==> src/rtl/csa_pipe.sv <==
// csa_pipe: two-stage pipelined carry-select adder/subtractor with valid/ready flow control
//   Stage 1 precomputes every BLK-bit block for carry-in 0 and 1; stage 2 resolves
//   the block carry chain through select muxes and registers the result.
//   Optional build macro CSA_SAT_EN: signed-saturate sum on overflow (flags stay raw).
// Ports:
//   clk, rst_n               clock, synchronous active-low reset
//   in_valid, in_ready       operand handshake (in_ready combinational from out_ready)
//   a, b, cin, sub           operands; sub=1 computes a + ~b + 1 and ignores cin
//   out_valid, out_ready     result handshake
//   sum, cout, second_out    result, carry out of MSB, carry into MSB
//   ovf                      signed overflow, cout ^ second_out
module csa_pipe #(
  parameter int WIDTH = 16,
  parameter int BLK   = 4
) (
  input  logic             clk,
  input  logic             rst_n,
  input  logic             in_valid,
  output logic             in_ready,
  input  logic [WIDTH-1:0] a,
  input  logic [WIDTH-1:0] b,
  input  logic             cin,
  input  logic             sub,
  output logic             out_valid,
  input  logic             out_ready,
  output logic [WIDTH-1:0] sum,
  output logic             cout,
  output logic             second_out,
  output logic             ovf
);
  localparam int NB = WIDTH / BLK;
  // Ripple one block; returns {carry into block MSB, carry out, sum}.
  function automatic logic [BLK+1:0] blk_add(input logic [BLK-1:0] x, input logic [BLK-1:0] y, input logic ci);
    logic c, cm;
    logic [BLK-1:0] s;
    c = ci;
    cm = ci;
    s = '0;
    for (int i = 0; i < BLK; i++) begin
      cm = c;
      s[i] = x[i] ^ y[i] ^ c;
      c = (x[i] & y[i]) | (c & (x[i] ^ y[i]));
    end
    return {cm, c, s};
  endfunction
  logic             s1_valid, s1_adv, s2_adv, acc;
  logic [WIDTH-1:0] bb;
  logic             c0;
  logic [BLK+1:0]   x0, x1;
  logic [BLK:0]     n0 [NB];
  logic [BLK:0]     n1 [NB];
  logic [BLK:0]     r0 [NB];
  logic [BLK:0]     r1 [NB];
  logic             nm0, nm1, m0, m1;
  logic [BLK:0]     sel;
  logic             cy;
  logic [WIDTH-1:0] sum_n, res;
  logic             cout_n, sec_n, ovf_n;
  assign s2_adv   = out_ready | ~out_valid;
  assign s1_adv   = s1_valid & s2_adv;
  assign in_ready = ~s1_valid | s1_adv;
  assign acc      = in_valid & in_ready;
  // Stage 1: block 0 only ever sees the true carry-in c0, so both of its slots hold that result.
  always_comb begin
    bb = sub ? ~b : b;
    c0 = sub | cin;
    x0 = '0;
    x1 = '0;
    nm0 = 1'b0;
    nm1 = 1'b0;
    for (int k = 0; k < NB; k++) begin
      x0 = blk_add(a[k*BLK +: BLK], bb[k*BLK +: BLK], k == 0 ? c0 : 1'b0);
      x1 = blk_add(a[k*BLK +: BLK], bb[k*BLK +: BLK], k == 0 ? c0 : 1'b1);
      n0[k] = x0[BLK:0];
      n1[k] = x1[BLK:0];
      if (k == NB - 1) begin
        nm0 = x0[BLK+1];
        nm1 = x1[BLK+1];
      end
    end
  end
`ifdef CSA_SAT_EN
  logic a_msb;
  always_ff @(posedge clk)
    if (acc) a_msb <= a[WIDTH-1];
`endif
  always_ff @(posedge clk)
    if (acc) begin
      r0 <= n0;
      r1 <= n1;
      m0 <= nm0;
      m1 <= nm1;
    end
  // Stage 2: carry chain of select muxes; second_out comes from the MSB block's selected path.
  always_comb begin
    cy = 1'b0;
    sel = '0;
    sum_n = '0;
    sec_n = 1'b0;
    for (int k = 0; k < NB; k++) begin
      sel = cy ? r1[k] : r0[k];
      sum_n[k*BLK +: BLK] = sel[BLK-1:0];
      if (k == NB - 1) sec_n = cy ? m1 : m0;
      cy = sel[BLK];
    end
    cout_n = cy;
    ovf_n = cout_n ^ sec_n;
  end
`ifdef CSA_SAT_EN
  // On overflow the true result lies beyond the limit on the side of a's sign.
  assign res = ovf_n ? {a_msb, {(WIDTH-1){~a_msb}}} : sum_n;
`else
  assign res = sum_n;
`endif
  always_ff @(posedge clk)
    if (!rst_n) begin
      s1_valid   <= 1'b0;
      out_valid  <= 1'b0;
      sum        <= '0;
      cout       <= 1'b0;
      second_out <= 1'b0;
      ovf        <= 1'b0;
    end else begin
      s1_valid <= acc | (s1_valid & ~s1_adv);
      if (s2_adv) begin
        out_valid <= s1_valid;
        if (s1_valid) begin
          sum        <= res;
          cout       <= cout_n;
          second_out <= sec_n;
          ovf        <= ovf_n;
        end
      end
    end
endmodule

==> config.mk <==
export PLATFORM = asap7
export DESIGN_NAME = csa_pipe
export DESIGN_NICKNAME = d
export VERILOG_FILES = /design/src/rtl/csa_pipe.sv
export SDC_FILE = /design/constraint.sdc
export NUM_CORES = 1
export LEC_CHECK = 0
export CORE_MARGIN = 1
export CORE_UTILIZATION = 58
export CORNER = BC
export DETAILED_ROUTE_END_ITERATION = 16
export DONT_BUFFER_PORTS = 1
export PLACE_DENSITY = 0.83
export SLEW_MARGIN = 20
export SYNTH_ARGS = -nofsm -noshare
export SYNTH_HDL_FRONTEND = slang
export SYNTH_SLANG_ARGS = --single-unit
==> constraint.sdc <==
# times in ps, capacitances in fF
create_clock -name clk -period 450 [get_ports clk]
set_input_delay 90 -clock clk [delete_from_list [all_inputs] [get_ports clk]]
set_output_delay 90 -clock clk [all_outputs]
set_load 5 [all_outputs]
==> run metrics <==
status=complete, no violations; worst endpoint data arrival time=155 ps; largest stage delay on the critical path=49 ps; first drt pass iteration count=3; count of final hold-check violations=0; CTS sink cnt=58; Mapped Avg Cell Area=0.133 sq um; final worst slack=205 ps; Core Area=71.9 sq um; Cell Chain, Critical Path=OR3x1 > BUFx3; clock latency on the worst-skew pair=44 ps; post-route ant nets=0; Synth Cell Area=43.3 sq um; Port Buffers=0; RSZ-0062 raised after global routing=no; Final HPWL DP=528 um; row count=31; non-filler cells, final=387; die width=10.6 um; reg2reg setup slack=214 ps; final setup vio count=0; Mapped Nets=385; final wirelength=672 um; Root Driver=BUFx2; maximum net fanout on the critical path=22; crit start category=flip-flop; H-tree depth=3; Inserted Clock Buffers=9; Clock Skew=3.22 ps; Bufs on Longest Clock Path=2; DIE HEIGHT=10.6 um; synthesized instance count=325; Place WS=165 ps; max frequency=4.08 GHz; Hold Crit Class=reg2reg; slowest stage cell, crit path=DFFHQNx1; Syn-to-layout area delta=4.98%; hold slack=36.6 ps; total power draw=571 uW; Ports=59; vias in the first global route=2430; TNS Setup=0 ps; vias=2494; Placed Instances=371; Worst Tran Pin Value=102 ps; Synth Register Bits=58; Rel. slew slack=68.1%; Final Net Count=380; maximum vdd drop=2.82 mV; CTS resizes=0; GPL Wtd Cong=0.526; Pwr Density=12600 mW/mm^2; vias per inst=6.44; WP data required=360 ps; Slew Limit Fails=0; grt ovf=0; CP Class=reg2out; number of max-cap violations=0; crit end category=primary output; TritonCTS clock tree=done; period utilisation layout=54.4%; Synth cell types=23; largest net degree at the start of global routing=32; Overall Global Routing Usage=7.93%; Reg clk slew, reported paths=21 ps; sequential share of the synthesized area=39.1%; Warnings, synthesis=1; ant diodes=0; post-layout min period=245 ps; CTS Hold Bufs=0; initial drt markers=114; area of the die=113 sq um; Routed wire per std cell=1.74 um; setup bufs post-CTS=0; Initial Utilization=60.2%; first-pass GRT wire length=1.14 mm; share of cells above drive strength 1=25.5%; leakage power=0.0281 uW; DRC violations left=0
==> per-layer routing <==
| metal | wire (um) | vias up | global-route usage (%) |
|---|---|---|---|
| M3 | 268 | 152 | 12.9 |
| M4 | 84 | 32 | 4.58 |
| M2 | 278 | 1327 | 18.4 |
| M1 | - | 983 | - |
| M6 | 0 | 0 | 0 |
| M7 | 0 | - | 0 |
| M5 | 41 | 0 | 3.64 |
==> Yosys cell counts <==
cell / n / area share, %
NAND2x1: 24 / 4.9
BUFx4f: 1 / 0.27
OA21x2: 11 / 2.6
BUFx6f: 1 / 0.34
OR3x1: 4 / 0.81
AND2x2: 14 / 2.8
AND3x1: 20 / 4.0
DFFHQNx1: 58 / 39
INVx1: 48 / 4.9
BUFx2: 15 / 2.5
XOR2x2: 10 / 3.7
OA211x2: 14 / 3.8
AOI21x1: 14 / 3.8
BUFx3: 1 / 0.20
AO21x1: 23 / 4.6
OR2x2: 8 / 1.6
AO211x2: 1 / 0.54
OAI21x1: 3 / 0.81
XNOR2x2: 7 / 2.6
AO32x1: 6 / 1.6
NOR2x1: 19 / 3.8
AOI22x1: 1 / 0.34
FAx1: 22 / 10
==> logic make-up after synthesis <==
logic type               Yosys count  synth area share [%]
flip-flops                        58                  39.1
buffers and inverters             66                  8.18
XOR/XNOR                          17                  6.30
adder cells (fa/ha/maj)           22                  10.4
AND/OR/NAND/NOR                   89                  18.0
AO/OA/AOI/OAI                     73                  18.1
==> layout by cell type (no fill, tap or decap), types with 4 or more instances in the layout <==
cell type / netlist / layout
AND2x2: 14 / 14
AND3x1: 20 / 20
AO21x1: 23 / 23
AO32x1: 6 / 6
AOI21x1: 14 / 14
BUFx2: 15 / 11
DFFHQNx1: 58 / 58
FAx1: 22 / 22
INVx1: 48 / 48
NAND2x1: 24 / 24
NOR2x1: 19 / 19
OA211x2: 14 / 14
OA21x2: 11 / 11
OR2x2: 8 / 8
OR3x1: 4 / 4
XNOR2x2: 7 / 7
XOR2x2: 10 / 10
==> per-stage QoR <==
step | utilization, % | instance area, sq um
after floorplan | - | 43.3
after global placement | 61.0 | 43.8
after detailed placement | 61.0 | 43.8
after CTS | 63.2 | 45.4
after global routing | 63.2 | 45.4
final | 63.2 | 45.4
==> worst paths after layout <==
path                            startpoint       end  cells past startpoint
worst max-delay path              s1_valid  in_ready                      2
worst min-delay path                 r0[0]     r0[0]                      1
worst max register to register    s1_valid     r1[5]                      6
worst min register to register       r0[0]     r0[0]                      1
==> layout make-up <==
class	count	area, sq um
clock buffers	16	1.62
fillers	354	26.4
inverters	48	2.10
multi-input cells	201	22.8
flip-flops and latches	58	16.9
well taps	62	1.81
repair buffers	2	0.175
==> critical path, delay by kind of cell (launching register included) <==
kind | cells | cell delay, ps
buffers and inverters | 1 | 26
flip-flops | 1 | 49
AND/OR/NAND/NOR | 1 | 25
==> registers in the layout, indices dropped and copies added (netlist names) <==
signal      flops
second_out      1
ovf             1
cout            1
m1              1
r0             20
s1_valid        1
out_valid       1
m0              1
r1             15
sum            16
==> where the power goes <==
group | internal (uW) | total [uW] | switching [uW] | leakage [uW]
combinational | 74.5 | 157 | 82.6 | 0.0179
sequential | 243 | 268 | 24.5 | 0.00899
clock | 77.6 | 146 | 68.5 | 0.00120
total | 395 | 571 | 176 | 0.0281
Note: power is estimated with default switching activity, not from simulation.
